File: src/rtl/style_match_pkg.sv
// Shared widths, config addresses and the per-lane style record
// for the style_match_pipe slice.
package style_match_pkg;

  localparam int CLASS_W   = 6;
  localparam int STYLE_W   = 6;
  localparam int DISPLAY_W = 5;

  localparam int CFG_PRIM     = 0;
  localparam int CFG_NOPSEUDO = 1;
  localparam int CFG_DISP0    = 2;

  typedef struct packed {
    logic                 elem_valid;
    logic                 is_svg;
    logic [STYLE_W-1:0]   style_type;
    logic [DISPLAY_W-1:0] display;
    logic [CLASS_W-1:0]   class_type;
  } lane_rec_t;

endpackage

File: src/rtl/style_lane_cmp.sv
// Single-lane combinational evaluator: primitive-class match and
// valid-display-value match against the programmed reference codes.
module style_lane_cmp
  import style_match_pkg::*;
#(
  parameter int NUM_DISP = 3
) (
  input  lane_rec_t                     rec,
  input  logic [CLASS_W-1:0]            prim_cls,
  input  logic [STYLE_W-1:0]            nopseudo,
  input  logic [NUM_DISP*DISPLAY_W-1:0] slot_code,
  input  logic [NUM_DISP-1:0]           slot_en,
  output logic                          is_prim,
  output logic                          is_disp
);

  logic [NUM_DISP-1:0] slot_hit;

  generate
    for (genvar gi = 0; gi < NUM_DISP; gi++) begin : g_slot
      assign slot_hit[gi] = slot_en[gi] &&
                            (slot_code[gi*DISPLAY_W +: DISPLAY_W] == rec.display);
    end
  endgenerate

  assign is_prim = (rec.class_type == prim_cls);
  // A disabled slot can never hit, so all-disabled forces is_disp low.
  assign is_disp = rec.elem_valid && rec.is_svg &&
                   (rec.style_type == nopseudo) && (|slot_hit);

endmodule

File: src/rtl/style_match_pipe.sv
// Two-stage, multi-lane style comparator with programmable reference codes
// and a saturating display-match counter.
module style_match_pipe
  import style_match_pkg::*;
#(
  parameter int LANES    = 4,
  parameter int NUM_DISP = 3,
  parameter int COUNT_W  = 16
) (
  input  logic                          clk,
  input  logic                          rst_n,
  input  logic                          cfg_we,
  input  logic [$clog2(NUM_DISP+2)-1:0] cfg_addr,
  input  logic [5:0]                    cfg_wdata,
  input  logic                          in_valid,
  output logic                          in_ready,
  input  logic [LANES-1:0]              in_elem_valid,
  input  logic [LANES-1:0]              in_is_svg,
  input  logic [6*LANES-1:0]            in_style_type,
  input  logic [5*LANES-1:0]            in_display,
  input  logic [6*LANES-1:0]            in_class_type,
  output logic                          out_valid,
  input  logic                          out_ready,
  output logic [LANES-1:0]              out_is_prim,
  output logic [LANES-1:0]              out_is_disp,
  input  logic                          cnt_clr,
  output logic [COUNT_W-1:0]            match_cnt
);

  localparam int ADDR_W = $clog2(NUM_DISP+2);
  localparam int SUM_W  = COUNT_W + $clog2(LANES+1) + 1;
  localparam logic [COUNT_W-1:0] CNT_MAX = '1;

  logic [CLASS_W-1:0]            prim_cls_reg;
  logic [STYLE_W-1:0]            nopseudo_reg;
  logic [NUM_DISP*DISPLAY_W-1:0] slot_code_reg;
  logic [NUM_DISP-1:0]           slot_en_reg;

  lane_rec_t        in_rec     [LANES];
  lane_rec_t        s1_rec_reg [LANES];
  logic             s1_valid_reg;
  logic             s2_valid_reg;
  logic [LANES-1:0] s2_prim_reg;
  logic [LANES-1:0] s2_disp_reg;
  logic [LANES-1:0] eval_prim;
  logic [LANES-1:0] eval_disp;
  logic             advance;

  logic [SUM_W-1:0]   disp_pop;
  logic [SUM_W-1:0]   cnt_sum;
  logic [COUNT_W-1:0] match_cnt_reg;
  logic [COUNT_W-1:0] match_cnt_next;

  // Addresses beyond the last display slot match no branch and are dropped.
  always_ff @(posedge clk or negedge rst_n) begin
    if (!rst_n) begin
      prim_cls_reg  <= '0;
      nopseudo_reg  <= '0;
      slot_code_reg <= '0;
      slot_en_reg   <= '0;
    end else if (cfg_we) begin
      if (cfg_addr == ADDR_W'(CFG_PRIM))
        prim_cls_reg <= cfg_wdata[CLASS_W-1:0];
      if (cfg_addr == ADDR_W'(CFG_NOPSEUDO))
        nopseudo_reg <= cfg_wdata[STYLE_W-1:0];
      for (int k = 0; k < NUM_DISP; k++) begin
        if (cfg_addr == ADDR_W'(CFG_DISP0 + k)) begin
          slot_code_reg[k*DISPLAY_W +: DISPLAY_W] <= cfg_wdata[DISPLAY_W-1:0];
          slot_en_reg[k]                          <= cfg_wdata[5];
        end
      end
    end
  end

  assign advance  = !s2_valid_reg || out_ready;
  assign in_ready = advance;

  generate
    for (genvar gi = 0; gi < LANES; gi++) begin : g_lane
      assign in_rec[gi] = {in_elem_valid[gi], in_is_svg[gi],
                           in_style_type[gi*6 +: 6], in_display[gi*5 +: 5],
                           in_class_type[gi*6 +: 6]};

      style_lane_cmp #(.NUM_DISP(NUM_DISP)) u_cmp (
        .rec       (s1_rec_reg[gi]),
        .prim_cls  (prim_cls_reg),
        .nopseudo  (nopseudo_reg),
        .slot_code (slot_code_reg),
        .slot_en   (slot_en_reg),
        .is_prim   (eval_prim[gi]),
        .is_disp   (eval_disp[gi])
      );
    end
  endgenerate

  // Both stages move together; a stalled S2 freezes S1 as well.
  always_ff @(posedge clk or negedge rst_n) begin
    if (!rst_n) begin
      s1_valid_reg <= 1'b0;
      s2_valid_reg <= 1'b0;
      s2_prim_reg  <= '0;
      s2_disp_reg  <= '0;
      for (int i = 0; i < LANES; i++) s1_rec_reg[i] <= '0;
    end else if (advance) begin
      s2_valid_reg <= s1_valid_reg;
      s2_prim_reg  <= eval_prim;
      s2_disp_reg  <= eval_disp;
      s1_valid_reg <= in_valid && in_ready;
      for (int i = 0; i < LANES; i++) s1_rec_reg[i] <= in_rec[i];
    end
  end

  always_comb begin
    disp_pop = '0;
    for (int i = 0; i < LANES; i++) disp_pop = disp_pop + SUM_W'(s2_disp_reg[i]);
    cnt_sum        = SUM_W'(match_cnt_reg) + disp_pop;
    match_cnt_next = (cnt_sum > SUM_W'(CNT_MAX)) ? CNT_MAX : cnt_sum[COUNT_W-1:0];
  end

  always_ff @(posedge clk or negedge rst_n) begin
    if (!rst_n)
      match_cnt_reg <= '0;
    else if (cnt_clr)
      match_cnt_reg <= '0;
    else if (s2_valid_reg && out_ready)
      match_cnt_reg <= match_cnt_next;
  end

  assign out_valid   = s2_valid_reg;
  assign out_is_prim = s2_prim_reg;
  assign out_is_disp = s2_disp_reg;
  assign match_cnt   = match_cnt_reg;

endmodule
File: config.mk
export PLATFORM = ihp-sg13g2
export DESIGN_NAME = style_match_pipe
export DESIGN_NICKNAME = d
export VERILOG_FILES = /design/src/rtl/style_match_pkg.sv /design/src/rtl/style_lane_cmp.sv /design/src/rtl/style_match_pipe.sv
export SDC_FILE = /design/constraint.sdc
export NUM_CORES = 1
export LEC_CHECK = 0
export ABC_AREA = 1
export BUFFER_PORTS_ARGS = -buffer_cell sg13g2_buf_2
export CAP_MARGIN = 10
export CORE_MARGIN = 22
export CORE_UTILIZATION = 35
export DETAILED_ROUTE_END_ITERATION = 8
export GPL_TIMING_DRIVEN = 0
export SYNTH_ARGS = -nofsm -noshare
export SYNTH_HDL_FRONTEND = slang
export SYNTH_SLANG_ARGS = --single-unit
export TNS_END_PERCENT = 5
File: constraint.sdc
create_clock -name clk -period 2.5 [get_ports clk]
set_clock_uncertainty 0.15 [all_clocks]
set_input_delay 0.375 -clock clk [delete_from_list [all_inputs] [get_ports clk]]
set_output_delay 0.375 -clock clk [all_outputs]
set_load 0.02 [all_outputs]
After elaboration in Yosys (flattened, before gate mapping)
Index checks and enable logic that the tools add are counted. Widths: inputs -> output; s select.

Word-level logic and storage cells: 104. Bits of input ports: 91. Output and inout port bits: 26. Bits in registers: 132.

Mux-type cells: 3. Equality and inequality tests: 24. $add $sub $neg: 4. Reduce and logical (&&, ||, !) cells: 39. Magnitude comparators: 1.

Operator list (number): $eq 5x5->1 (12); $eq 6x6->1 (8); $mux 16 (3); $logic_and 1x1->1 (26); $add 16x4->17 (1); $gt 17x16->1 const B (1); $reduce_or 3->1 (4); $reduce_and 2->1 (5); $eq 3x2->1 const B (2); $add 3x1->4 (1); $add 2x1->3 (1); $eq 3x1->1 const B (1); $eq 3x3->1 const B (1); $logic_not 3->1 (1); $add 1x1->2 (1); $reduce_bool 2->1 (1); $logic_not 1->1 (1); $logic_or 1x1->1 (1).

Logic depth before layout (Yosys ltp)
Gate-level depths: netlist of the first run.

Word-level depth: 8. Depth in mapped cells: 19. Mapped depth without buffers: 19.

Modules after synthesis
A second synthesis of the first run with hierarchy kept.

Cell total of the unflattened synthesis: 767. Area, all modules: 12882.1 um2.

Modules (own cells, without submodules): style_match_pipe (sequential area each 6466.5 um2, times used 1, cells each 439, area an instance 9950.2 um2); style_lane_cmp (sequential area each 0.0 um2, times used 4, cells each 82, area an instance 733.0 um2).

Worst setup path after synthesis of the first run
No wires, ideal clock.

Path kind: flip-flop to flip-flop. Start point: reg s2_disp_reg[0] (netlist: out_is_disp[0]). End point: reg match_cnt_reg[12] (netlist: match_cnt[12]). Setup time: 0.117 ns. Clock period less this slack: 2.304 ns. Required time: 2.233 ns. Stages on the path, launching flop included: 19. Data arrival time: 2.036 ns. Path buffers: 2. Path slack: 0.196 ns. Cell sequence: dfrbpq_1 -> inv_2 -> nand2_2 -> nand3_1 -> nand2_2 -> xor2_1 -> nor2b_2 -> nor2b_2 -> nor3_2 -> nand4_1 -> nor3_2 -> nand4_1 -> nor3_2 -> nand3_1 -> buf_4 -> buf_16 -> nand2_2 -> nand2_2 -> nand2_2.

Word-level cells in the longest chain between the ends: 8.

Ends and longest elaborated chain: start, declared (line style_match_pipe.sv:44) `logic [LANES-1:0] s2_disp_reg;`; start signal, assigned (line style_match_pipe.sv:107) `s2_disp_reg <= eval_disp;`; $add 1x1->2 (*) (line style_match_pipe.sv:115) `for (int i = 0; i < LANES; i++) disp_pop = disp_pop + SUM_W'(s2_disp_reg[i]);`; $add 2x1->3 (*) (line style_match_pipe.sv:115); $add 3x1->4 (*) (line style_match_pipe.sv:115); $add 16x4->17 (*) (line style_match_pipe.sv:116) `cnt_sum = SUM_W'(match_cnt_reg) + disp_pop;`; $gt 17x16->1 (line style_match_pipe.sv:117) `match_cnt_next = (cnt_sum > SUM_W'(CNT_MAX)) ? CNT_MAX : cnt_sum[COUNT_W-1:0];`; $mux 16 (*) (line style_match_pipe.sv:117); $mux 16 (*) (line style_match_pipe.sv:125) `else if (s2_valid_reg && out_ready)`; $mux 16 (*) (line style_match_pipe.sv:123) `else if (cnt_clr)`; end signal, assigned (line style_match_pipe.sv:126) `match_cnt_reg <= match_cnt_next;`; end, declared (line style_match_pipe.sv:51) `logic [COUNT_W-1:0] match_cnt_reg;`.

Every way passes the cells marked *; elsewhere a longest branch is shown, timed or not. The select of a mux whose other input is x is not followed. A chain may end at the register's enable or synchronous reset.

Final worst setup path of the first run
Start point: reg s2_disp_reg[0] (netlist: out_is_disp[0]). End point: reg match_cnt_reg[1] (netlist: match_cnt[1]).

The elaborated chain is that of the path after synthesis.

==> results of run 1 <==
-- area by class of cell --
cell class	instances	area (sq um)	area share, %
Timing Repair Buffer	193	1640	10.5
Multi-Input combinational cell	487	5070	32.6
Inverter	87	477	3.07
Sequential cell	132	6470	41.6
Buffer	46	386	2.48
Clock buffer	49	1500	9.66
Clock inverter	4	21.8	0.140
-- Yosys cell counts --
library cell | count | area [sq um]
buf_16 | 1 | 45.4
buf_1 | 43 | 312
nand2_1 | 89 | 646
mux2_1 | 37 | 671
buf_4 | 2 | 29.0
nand3b_1 | 3 | 38.1
a21oi_1 | 52 | 472
nand2b_1 | 5 | 45.4
nand3_1 | 17 | 154
nand4_1 | 21 | 229
nor2b_2 | 2 | 25.4
and2_1 | 1 | 9.07
nor3_2 | 3 | 49.0
o21ai_1 | 55 | 499
nand2_2 | 33 | 359
a221oi_1 | 16 | 232
inv_1 | 85 | 463
xor2_1 | 19 | 276
dfrbpq_1 | 132 | 6470
a21oi_2 | 1 | 14.5
nor2b_1 | 4 | 36.3
inv_2 | 2 | 14.5
nor2_1 | 60 | 435
xnor2_1 | 37 | 537
nor3_1 | 4 | 36.3
nor4_1 | 7 | 76.2
a22oi_1 | 21 | 228
-- metrics by stage --
step	TNS, ns	cells
5_1_grt	-0.0937	998
3_3_place_gp	-0.675	868
3_5_place_dp	-3.25	912
6_report	0	998
4_1_cts	0	972
2_1_floorplan	0	752
-- kinds of logic after synthesis --
logic type	after synthesis	share of synthesized area (%)
multiplexers	37	5.41
AO/OA/AOI/OAI	145	11.7
flip-flops	132	52.2
XOR/XNOR	56	6.56
AND/OR/NAND/NOR	249	17.3
buffers and inverters	133	6.97
-- per-layer routing --
| metal | share of wire, % | GRT usage (%) | up-vias | wire length [um] |
|---|---|---|---|---|
| Metal4 | 3.1 | 0.0162 | 6 | 963 |
| Metal2 | 50 | 18.1 | 2746 | 15400 |
| Metal5 | 0.11 | 0 | - | 34 |
| Metal1 | - | - | 3100 | - |
| Metal3 | 47 | 12.7 | 156 | 14400 |
-- cells in the final DEF (no fill, tap or decap), types with 33 or more instances in the layout --
cell	netlist	routed
a21oi_1	52	52
mux2_1	37	37
nor2_1	60	60
xnor2_1	37	37
buf_1	43	117
dfrbpq_1	132	130
buf_2	0	117
inv_1	85	89
buf_8	0	34
o21ai_1	55	55
nand2_2	33	33
nand2_1	89	89
-- worst max path at each step --
stage | from | end | slack (ns) | cells past startpoint
after floorplan | out_is_disp[0] | match_cnt[12] | 0.20 | 18
after global placement | out_is_disp[1] | match_cnt[1] | -0.07 | 18
after detailed placement | out_is_disp[1] | match_cnt[1] | -0.36 | 19
after CTS | out_is_disp[1] | match_cnt[1] | 0.02 | 20
after global routing | out_is_disp[0] | match_cnt[1] | -0.09 | 28
final | out_is_disp[0] | match_cnt[1] | 0.11 | 28
-- critical path, delay by kind of cell, from the launching register on --
kind	cells	cell delay [ns]
DFF	1	0.21
and+or+nand+nor	6	0.34
buffers and inverters	20	1.33
xor gates and xnor gates	2	0.24
-- where the power goes --
| group | internal (mW) | switching (mW) |
|---|---|---|
| clock network | 1.90 | 0.781 |
| registers | 3.12 | 0.112 |
| logic | 0.315 | 0.451 |
-- repair_timing --
| item | in CTS | in global routing |
|---|---|---|
| endpoints found under the setup margin | 14 | 11 |
| hold endpoints to repair | 0 | 1 |
| gates resized for setup | 1 | 4 |
| pin swaps | 3 | 8 |
| setup buffers | 7 | 27 |
| hold buffers | 0 | 1 |
==> results.md, run 1 <==
Worst setup path:
- The type of the worst setup path is reg2reg.
- For this design, the slowest cell found on the critical path is dfrbpq_2.
- In this run the worst path has a maximum fanout of 4.
- STA classifies the critical path endpoint as a flip-flop.
- The worst path arrival time is roughly 2.5 ns.
- The largest incremental delay on the critical path is approximately 0.21 ns.
- Setup slack on the worst reg-to-reg path comes out at 0.11 ns.
- The cell seen most often among critical-path stages is buf_1.
- The worst reg2reg path depth is 28.
- In this run the critical register-to-register path is captured at match_cnt[1].
- The origin of the critical flop-to-flop path is out_is_disp[0].
- The sort of element at the start of the critical path is a flip-flop.
- The endpoint required time on the critical path is 2.60 ns.

Logic synthesis:
- For this run, the number of Yosys warnings is 1.
- The number of synthesized register bits is 132.
- The share of the yosys chip area belonging to registers is between 50% and 60%.
- After synthesis the cells add up to around 12,000 sq um.
- The number of library cell types mapped by synthesis is 27.
- The post-synth net total is ~840.
- The cell count after synthesis came out at 752.
- The synthesized area per cell is 16.5 sq um.

Pwr:
- In this run the power density over the cells is 429 nW/um^2.
- The worst supply voltage drop on vdd is ~10 mV.
- For this design the static power due to leakage is 1310 nW.
- Total power for the finished layout comes to 6.68 mW.

Floorplan:
- The floorplan row count is a little under 50.
- The initial utilization of the core area, before any placement, comes to between 30% and 40%.
- The standard cell core area is between 30,000 and 40,000 sq um.
- The width of the die is 232 um.
- The inserted tap cell count is 0.
- The I/O pin total is 117.
- The floorplan step set the die height to ~230 um.
- The die area is 53,900 sq um.

Worst hold path:
- The endpoint with the worst hold slack is s1_rec_reg[60].
- The hold path startpoint is in_class_type[3].
- The worst hold path belongs to the class in2reg.
- The worst hold path depth is 3.

Routing:
- The per-cell routed wire length is slightly above 30 um.
- The final wirelength is 30,800 um.
- In this run the remaining antenna-violating nets after routing total 0.
- The number of search-and-repair iterations in the first detailed-routing pass is 6.
- After detailed routing, the number of vias per cell comes to 6.02.
- For this run, design rule violations remaining after detail routing come to 0.
- The number of violations reported at the end of detailed-routing iteration 0 is ~320.
- The overall via count from detail_route is approximately 6,000.

STA:
- Timing would allow up to 418 MHz.
- Setup violations remaining at the end of the flow were counted as 0.
- At the pin with the least slew margin, the transition time is 0.305 ns.
- The number of endpoints with negative hold slack in the final report is 0.
- Once routing completed, OpenROAD measured the worst setup slack at 0.106 ns.
- The clock period minus final worst setup slack is 2.39 ns.
- Across all hold checks on the routed design, the worst slack comes to 0.0382 ns.
- The portion of the clock cycle consumed by the worst path in the final layout is 95.7%.
- The number of pins with negative max-slew slack in the final report came to 0.
- The worst pin sits at a relative slew slack of between 80% and 90%.
- The max-fanout violation count is 1.

Cells and area:
- Fill cells in the final layout number 2,054.
- At the end of the flow, the number of nets in the layout was ~1,100.
- The register with the most flip-flops in the layout has between 70 and 80 of them.
- Cells with a size suffix above 1 make up 21.3% of the layout.
- After routing the design area is 15,600 sq um.
- Relative to the synthesized area, the layout overhead comes to 25.5%.
- The number of diodes is 0.
- The share of the core filled with cells is 44.8%.

GRT:
- The total global routing track utilization is around 7.6%.
- The initial antenna violation count is 0.
- The via count of the first global-routing pass came to just over 6,000.
- Entering global routing, the biggest net connects 17 pins.
- After global routing the overflow that remains totals 0.
- The first-pass GRT wire length is 45,500 um.

Run:
- The reported max-cap violation count is 0.

Clocking:
- The tree built by TritonCTS fans out to 132 sinks.
- TritonCTS created 49 clock buffers.
- After clock tree synthesis, the clock-pin slew on the worst setup and hold paths is 0.03 ns.
- TritonCTS built the clock tree.
- The clock passes through at most 3 buffers.
- The root buffer cell is buf_8.
- The clock reaches the later pin of the worst-skew pair after 0.36 ns.
- The H-tree generated during clock tree synthesis spans 5 levels.

Place:
- The area after detailed placement is 13,800 sq um.
- The count of buffers inserted at the top-level ports is 116.
- The detailed-placement wirelength estimate is 23,700 um.
- The final weighted congestion in routability-driven placement is 0.542.
- At the placement stage, the worst setup path has a slack of -0.358 ns.

Outcome:
- The run finished, with violations left.
- The final reports fail on max-fanout violations.
(Power assumes the default switching activity.)
==> run 2: changes to the inputs <==
SYNTH_HIERARCHICAL = 1   (was unset)
==> run 2 against run 1 <==
Net effect:
- utilization shrank 0.64 points
- via count shrank 6.2%
- non-clock buffer count shrank 38
- worst setup slack gained 0.054 ns
- cell area grew 2.6%
- total power grew 1.7%
- global-route usage shrank 0.53 points
- critical path depth shrank 9
- first-iteration DRC count shrank 16%
- cell count grew 0.40%
- wire length shrank 5.5%
- synthesized area grew 3.9%
- largest cell class unchanged
- the run still ends with max-fanout violations unresolved
==> results.md, run 2 <==
Routing:
- Wire segments on Metal4 add up to 1140 um in the final route.
- The first routing iteration left 267 violations.
- The overall via count from detail_route is ~5,600.
- The uppermost layer routed is Metal5.
- The detailed router put a total of 14,700 um of wire on Metal2.
- After detailed routing, the number of remaining DRC violations is 0.
- The routed design uses between 10,000 and 15,000 um of Metal3 wire.
- Dividing the detail-routed via count by the number of cells gives 5.62.
- The per-cell routed wire length is 29.0 um.
- For this block, the routed nets add up to 29,100 um of wire.
- The count of nets left with antenna violations once routing finished came out at 0.
- The pre-antenna-repair detailed-routing pass consisted of 4 iterations.

Floorplan:
- The width of the die is 236 um.
- The die covers 55,600 sq um.
- Across the placement rows, the number of tap cells is 0.
- The floorplan row count is 50.
- The standard cell core area is 36,200 sq um.
- The initial utilization of the core area, before any placement, comes to 35.6%.
- The I/O pin total is ~120.
- The height of the die is around 240 um.

Logic synthesis:
- The commonest cells after synthesis are nand2_1 (133), dfrbpq_1 (132), mux2_1 (81), nor2_1 (67), inv_1 (58).
- The share of the yosys chip area belonging to registers is about half.
- The share of the synthesized area in the top cell type is 50.2%.
- The synthesized netlist contains 25 unique library cells.
- After synthesis, the cell types taking the most area are dfrbpq_1 (50%), mux2_1 (11%), nand2_1 (7.5%).
- The synthesized area per cell is 16.8 sq um.
- The prevailing post-synth register cell is dfrbpq_1.
- The proportion of synthesized area in mux cells is 11.4%.
- The most instantiated library cell after synthesis is nand2_1.
- The cell count after synthesis came out at 767.
- The number of warnings reported in the yosys synthesis log is 7.
- Counting every net in the synthesized netlist gives 858.
- The number of synthesized register bits is 132.
- The synthesized-area fraction occupied by xor and xnor cells is ~7.0%.
- Of all cell types, the one taking the most synthesized area is dfrbpq_1.
- Summing every instance area after synthesis gives 12,900 sq um.
- After Yosys synthesis, and, or, nand and nor cells account for 22.0% of the synthesized area.
- Summing the areas of all compound-gate instances in the mapped netlist gives 4.21% of the synthesized area.
- The main combinational cell family by area after synthesis is simple AND/OR/NAND/NOR gates.

STA:
- The number of endpoints with negative hold slack in the final report is 0.
- Setup violations remaining at the end of the flow were counted as 0.
- The number of pins with negative max-slew slack in the final report is 0.
- The remaining max-slew budget at the tightest pin is 86.3%.
- Final hold analysis gives a worst-case slack of 0.0298 ns.
- At the pin with the least slew margin, the transition time is 0.344 ns.
- The post-route setup TNS is 0 ns.
- The clock period minus final worst setup slack is 2.34 ns.
- The max-fanout violation count is 1.
- The portion of the clock cycle consumed by the worst path in the final layout is just over 90%.
- Setup repair after global routing left no endpoint under its margin.
- The maximum clock frequency is 427 MHz.

Run:
- The tool flagged a number of max-cap violations equal to 0.

Worst setup path:
- STA puts the critical path data arrival time at 2.45 ns.
- The capturing element type of the critical path is a flip-flop.
- The largest driver fanout on the critical path is 8.
- The sort of element at the start of the critical path is a flip-flop.
- The endpoint required time on the critical path is 2.61 ns.
- The critical path in this run is classified as reg2reg.

GRT:
- The initial antenna violation count was 0.
- The total overflow left after global routing is 0.
- Entering global routing, the biggest net connects 17 pins.
- The total global routing track utilization is 7.03%.
- The via count of the first global-routing pass is 5,804.
- The first global-routing pass estimated approximately 43,000 um of wire.

Cells and area:
- The finished layout holds 1,002 standard cells, fillers aside.
- In the layout the commonest cells are nand2_1 (133), dfrbpq_1 (130), buf_2 (116).
- After the last flow step, the layout net total stands at 1,091.
- Relative to the synthesized area, the layout overhead comes to 24.0%.
- 0 antenna diodes ended up in the layout.
- The leading cell type in the layout, fill and taps excluded is nand2_1.
- At the end of the flow the core is filled with cells to about 44%.
- The register with the most flip-flops in the layout has 76 of them.
- The ratio of cells with drive above 1 in the final layout is 24.2%.

Clocking:
- The clock transition at the registers of the reported paths is roughly 0.030 ns.
- The clock insertion delay at the later pin of the skew report is 0.38 ns.
- The clock buffer count from CTS is 49.
- TritonCTS built the clock tree.
- The deepest level of the CTS H-tree is 5.
- The tree is rooted in a buf_8.
- The number of buffers on the longest clock path is 3.
- Clock tree synthesis found a total of between 100 and 150 sinks.

Place:
- At the end of routability-driven placement, the weighted congestion stood at 0.532.
- The placed cell count is about 930.
- The count of buffers inserted at the top-level ports is 116.
- The detailed-placement wirelength estimate is between 20,000 and 25,000 um.

Outcome:
- The checks that failed: max-fanout violations.
- The flow ran to the end, but the final reports show violations.

Pwr:
- VDD sags by at most about 4.9 mV.
- Dividing total power by cell area gives a power density of 425 nW/um^2.
- For this design the static power due to leakage is around 1400 nW.

Worst hold path:
- The min-delay analysis places its worst path in the category in2reg.
[run 2: path summary, 6_finish.rpt]
kind	depth (start not counted)	startpoint	endpoint	slack, ns
setup / recovery	19	out_is_disp[1]	match_cnt[9]	0.16
hold / removal	3	in_valid	s1_valid_reg	0.03
setup reg to reg	19	out_is_disp[1]	match_cnt[9]	0.16
hold reg to reg	2	s1_valid_reg	out_valid	0.15
max in group asynchronous	4	rst_n	s1_rec_reg[52]	1.37
min in group asynchronous	2	rst_n	s1_rec_reg[9]	0.24
[run 2: metrics by stage]
stage	setup WS [ns]	cell area, sq um	total power, mW
after floorplan	0.195	12900	3.81
after global placement	-0.0277	13900	4.07
after detailed placement	-0.322	14300	4.12
after CTS	0.0213	15900	6.83
after global routing	0.0172	16000	7.05
final	0.160	16000	6.79
[run 2: kinds of logic after synthesis]
| family | Yosys count |
|---|---|
| compound gates | 59 |
| xor+xnor | 62 |
| buf+inv | 99 |
| flops | 132 |
| mux | 81 |
| simple gates | 334 |
[run 2: critical path, stage by stage (launching register included)]
cell      delay (ns)
dfrbpq_2        0.21
inv_2           0.04
nand2_2         0.03
nand3_1         0.10
nand2_2         0.06
xor2_1          0.14
nor2b_2         0.14
nor2b_2         0.05
nor3_2          0.12
nand4_1         0.18
nor3_2          0.12
nand4_1         0.19
nor3_2          0.15
nand3_1         0.11
buf_4           0.12
buf_16          0.08
buf_4           0.11
nand2_2         0.04
nand2_2         0.04
nand2_2         0.04
[run 2: layer usage]
metal   track usage (%)  vias to the layer above
Metal5                0                        -
Metal4           0.0477                        4
Metal3             11.5                      121
Metal2             17.1                     2461
Metal1                -                     3049
[run 2: power by group]
| part | switching [mW] | total (mW) | internal, mW |
|---|---|---|---|
| logic | 0.376 | 0.771 | 0.395 |
| registers | 0.191 | 3.32 | 3.13 |
| clock network | 0.801 | 2.70 | 1.90 |
[run 2: area by class of cell]
type,count,area [sq um]
Clock buffer,49,1500
Multi-Input combinational cell,536,5750
Timing Repair Buffer,182,1570
Clock inverter,4,21.8
Inverter,80,475
Fill cell,2142,20200
Sequential cell,132,6470
Buffer,19,191
[run 2: what timing repair did]
action,CTS,global route
gates resized for setup,1,3
setup buffers,4,8
pin swaps,4,5
gates cloned,0,0
hold buffers,1,2
hold endpoints to repair,1,2
setup endpoints to repair,14,10
==> run 3: changes to the inputs <==
--- a/config.mk
+++ b/config.mk
@@ -11,4 +11,6 @@
 export CORE_MARGIN = 22
 export CORE_UTILIZATION = 35
+export CTS_BUF_LIST = sg13g2_buf_8
+export CTS_CLUSTER_SIZE = 8
 export DETAILED_ROUTE_END_ITERATION = 8
 export GPL_TIMING_DRIVEN = 0
==> constraint.sdc (replaced) <==
create_clock -name clk -period 2.5 [get_ports clk]
set_clock_uncertainty 0.15 [all_clocks]
set_input_delay 0.125 -clock clk [delete_from_list [all_inputs] [get_ports clk]]
set_output_delay 0.125 -clock clk [all_outputs]
set_load 0.02 [all_outputs]
==> run 3 against run 2 <==
Net effect:
- the flow still finishes with violations (max-fanout violations)
- cell count is 8.5% higher
- maximum frequency is 0.80% higher
- count of clock-buffer cells in the layout stayed put
- total power is 6.6% lower
- worst setup slack better by 0.018 ns
- register-to-register slack better by 0.02 ns
- critical path type unchanged
- largest cell class unchanged
==> results.md, run 3 (synthesized netlist as in run 2, its figures left out) <==
Floorplan:
- The total area inside the core boundary comes to 36,200 sq um.
- The die is 236 um wide.
- For this design the top-level I/O count stands at 117.
- For this floorplan the total number of well-tap instances is 0.
- From bottom edge to top edge, the die measures 236 um.
- The effective utilization at floorplan is 35.6%.
- The die area is 55,600 sq um.
- The floorplan row count is 50.

Worst setup path:
- The largest driver fanout on the critical path is 8.
- The type of the worst setup path is reg2reg.
- The beginning of the critical path is out_is_disp[1].
- For the worst flop-to-flop path, the logic depth is 19.
- In this run the critical register-to-register path is captured at match_cnt[9].
- STA classifies the critical path endpoint as a flip-flop.
- The worst path arrival time is 2.36 ns.
- The origin of the critical flop-to-flop path is out_is_disp[1].
- The setup check on the worst reg-to-reg path leaves a slack of 0.18 ns.
- The worst setup path is launched from a flip-flop.
- Data on the critical path is required at its endpoint by around 2.5 ns.

GRT:
- The first global-routing pass estimated 45,100 um of wire.
- The total overflow left after global routing is 0.
- The via count of the first global-routing pass is 6,189.
- The initial antenna violation count is 0.
- In the global route stage, overall resource usage came out at 7.36%.
- Entering global routing, the biggest net connects 17 pins.

Worst hold path:
- The hold path startpoint is cfg_addr[2].
- The worst hold path belongs to the class in2reg.
- The worst hold path was traced through 5 stages.
- For hold timing, the worst endpoint is prim_cls_reg[0].

STA:
- The number of pins with negative max-slew slack in the final report is 0.
- The transition time at the pin with the least slew margin is approximately 0.35 ns.
- The worst pin sits at a relative slew slack of 86.0%.
- The number of endpoints with negative hold slack in the final report came to 0.
- Subtracting the final worst setup slack from the clock period gives 2.32 ns.
- Across all hold checks on the routed design, the worst slack comes to approximately 0.024 ns.
- The maximum clock frequency is 431 MHz.
- The max-fanout violation count is 1.
- Setup repair after global routing left no endpoint under its margin.
- The final-report setup violation count is 0.
- After layout, the worst path uses 92.8% of the clock period.

Run:
- Max-cap violations in this run came to 0.

Routing:
- The per-cell routed wire length is 28.0 um.
- The count of nets left with antenna violations once routing finished came out at 0.
- The overall via count from detail_route is 5,917.
- Dividing the detail-routed via count by the number of cells gives 5.44.
- The number of violations reported at the end of detailed-routing iteration 0 is ~290.
- The final wirelength is 30,500 um.
- The first detailed-routing pass took 4 iterations.
- The detailed-route DRC error count is 0.

Cells and area:
- The multi-input combinational cells in the finished layout cover a total of between 5000 and 6000 sq um.
- The layout overhead on the synthesized area is 32.2%.
- The register with the most flip-flops in the layout has 76 of them.
- The area taken by flip-flops and latches is 6470 sq um.
- The net count reported at finish is 1,176.
- In the final layout, the share of cells above drive strength 1 is between 20% and 30%.
- The number of diodes is 0.
- The filler cells instantiated in the layout total 2,075.
- Leaving out fill and tap cells, the most frequent cells in the layout are nand2_1 (133), dfrbpq_1 (130), buf_2 (116).
- The library cell used most frequently in the layout, excluding fill and tap cells, is nand2_1.

Clocking:
- TritonCTS built the clock tree.
- The clock insertion delay at the later pin of the skew report is 0.30 ns.
- The root buffer cell is buf_8.
- The clock buffer count from CTS is 49.
- Counting along the longest clock path gives a buffer depth of 3.
- The clock transition at the registers of the reported paths is about 0.030 ns.
- The H-tree was split into 5 levels.
- The clock sink count is 132.

Pwr:
- The cell internal power dissipation is 5.04 mW.
- Of the total power, the share spent switching nets is 20.6%.
- The net switching power of the design is 1.31 mW.
- Power spread over the standard cell area amounts to approximately 370 nW/um^2.
- The combinational group share of total power is 13.6%.
- The part of the total power dissipated in sequential elements is a little over half.
- In this run, the clock network consumes between 30% and 40% of the power.
- The worst supply voltage drop on vdd is 4.80 mV.
- The design draws 6.35 mW.
- The analysis attributes to cell leakage a power of 1330 nW.

Outcome:
- The run finished, with violations left.
- The checks that failed: max-fanout violations.

Place:
- The count of buffers inserted at the top-level ports is 116.
- The detailed-placement wirelength estimate is 22,300 um.
- The final weighted congestion in routability-driven placement is 0.532.
[run 3: changes by cell type in the layout (fill, tap and decap cells not counted), sizes merged]
cell | previous run | this run
buf | 247 | 245
dlygate4sd3 | 3 | 90
[run 3: power by group through the flow]
stage / clock network (mW) / registers (mW) / logic, mW
final: 2.16 / 3.33 / 0.863
after global routing: 2.28 / 3.35 / 0.956
after CTS: 2.17 / 3.33 / 0.865
after detailed placement: 0 / 3.35 / 0.772
after global placement: 0 / 3.40 / 0.668
after floorplan: 0 / 3.30 / 0.511
[run 3: worst max path at each step]
stage and to:
6_report match_cnt[9], 5_1_grt match_cnt[13], 4_1_cts match_cnt[13], 3_5_place_dp match_cnt[12], 3_3_place_gp match_cnt[10], 2_1_floorplan match_cnt[12]
[run 3: critical path, stage by stage, from the launching register on]
cell	delay [ns]
dfrbpq_2	0.21
inv_2	0.04
nand2_2	0.03
nand3_1	0.10
nand2_2	0.06
xor2_1	0.14
nor2b_2	0.14
nor2b_2	0.05
nor3_2	0.12
nand4_1	0.18
nor3_2	0.12
nand4_1	0.19
nor3_2	0.16
nand3_1	0.10
buf_4	0.11
buf_16	0.08
buf_4	0.11
nand2_2	0.04
nand2_2	0.04
nand2_2	0.04
[run 3: metrics by stage]
step,utilization [%],setup TNS [ns],instances,instance area [sq um],setup slack [ns]
final,47.1,0,1087,17000,0.179
after global routing,47.1,0,1087,17000,0.0285
after global placement,38.5,-0.253,883,13900,-0.0277
after CTS,47.0,0,1082,17000,0.0235
after floorplan,-,0,767,12900,0.195
after detailed placement,39.5,-2.75,934,14300,-0.322
[run 3: per-layer routing]
layer   vias to the layer above  wire length [um]  track usage, %
Metal5                        -                 0               0
Metal4                        2               593          0.0318
Metal3                       89             13600            12.0
Metal2                     2611             16300            18.1
Metal1                     3215                 -               -
[run 3: final cells by class]
| class | count | area share, % |
|---|---|---|
| inverter | 80 | 2.79 |
| timing repair buffer | 267 | 17.4 |
| clock inverter | 4 | 0.128 |
| buffer | 19 | 1.12 |
| multi-input combinational | 536 | 33.8 |
| sequential | 132 | 38.0 |
| clock buffer | 49 | 6.78 |
[run 3: what timing repair did]
| item | 4_1_cts | 5_1_grt |
|---|---|---|
| hold endpoints to repair | 112 | 0 |
| gates resized for setup | 1 | 3 |
| hold buffers | 91 | 0 |
| pin swaps | 4 | 5 |
| setup buffers | 4 | 6 |
| endpoints found under the setup margin | 14 | 9 |
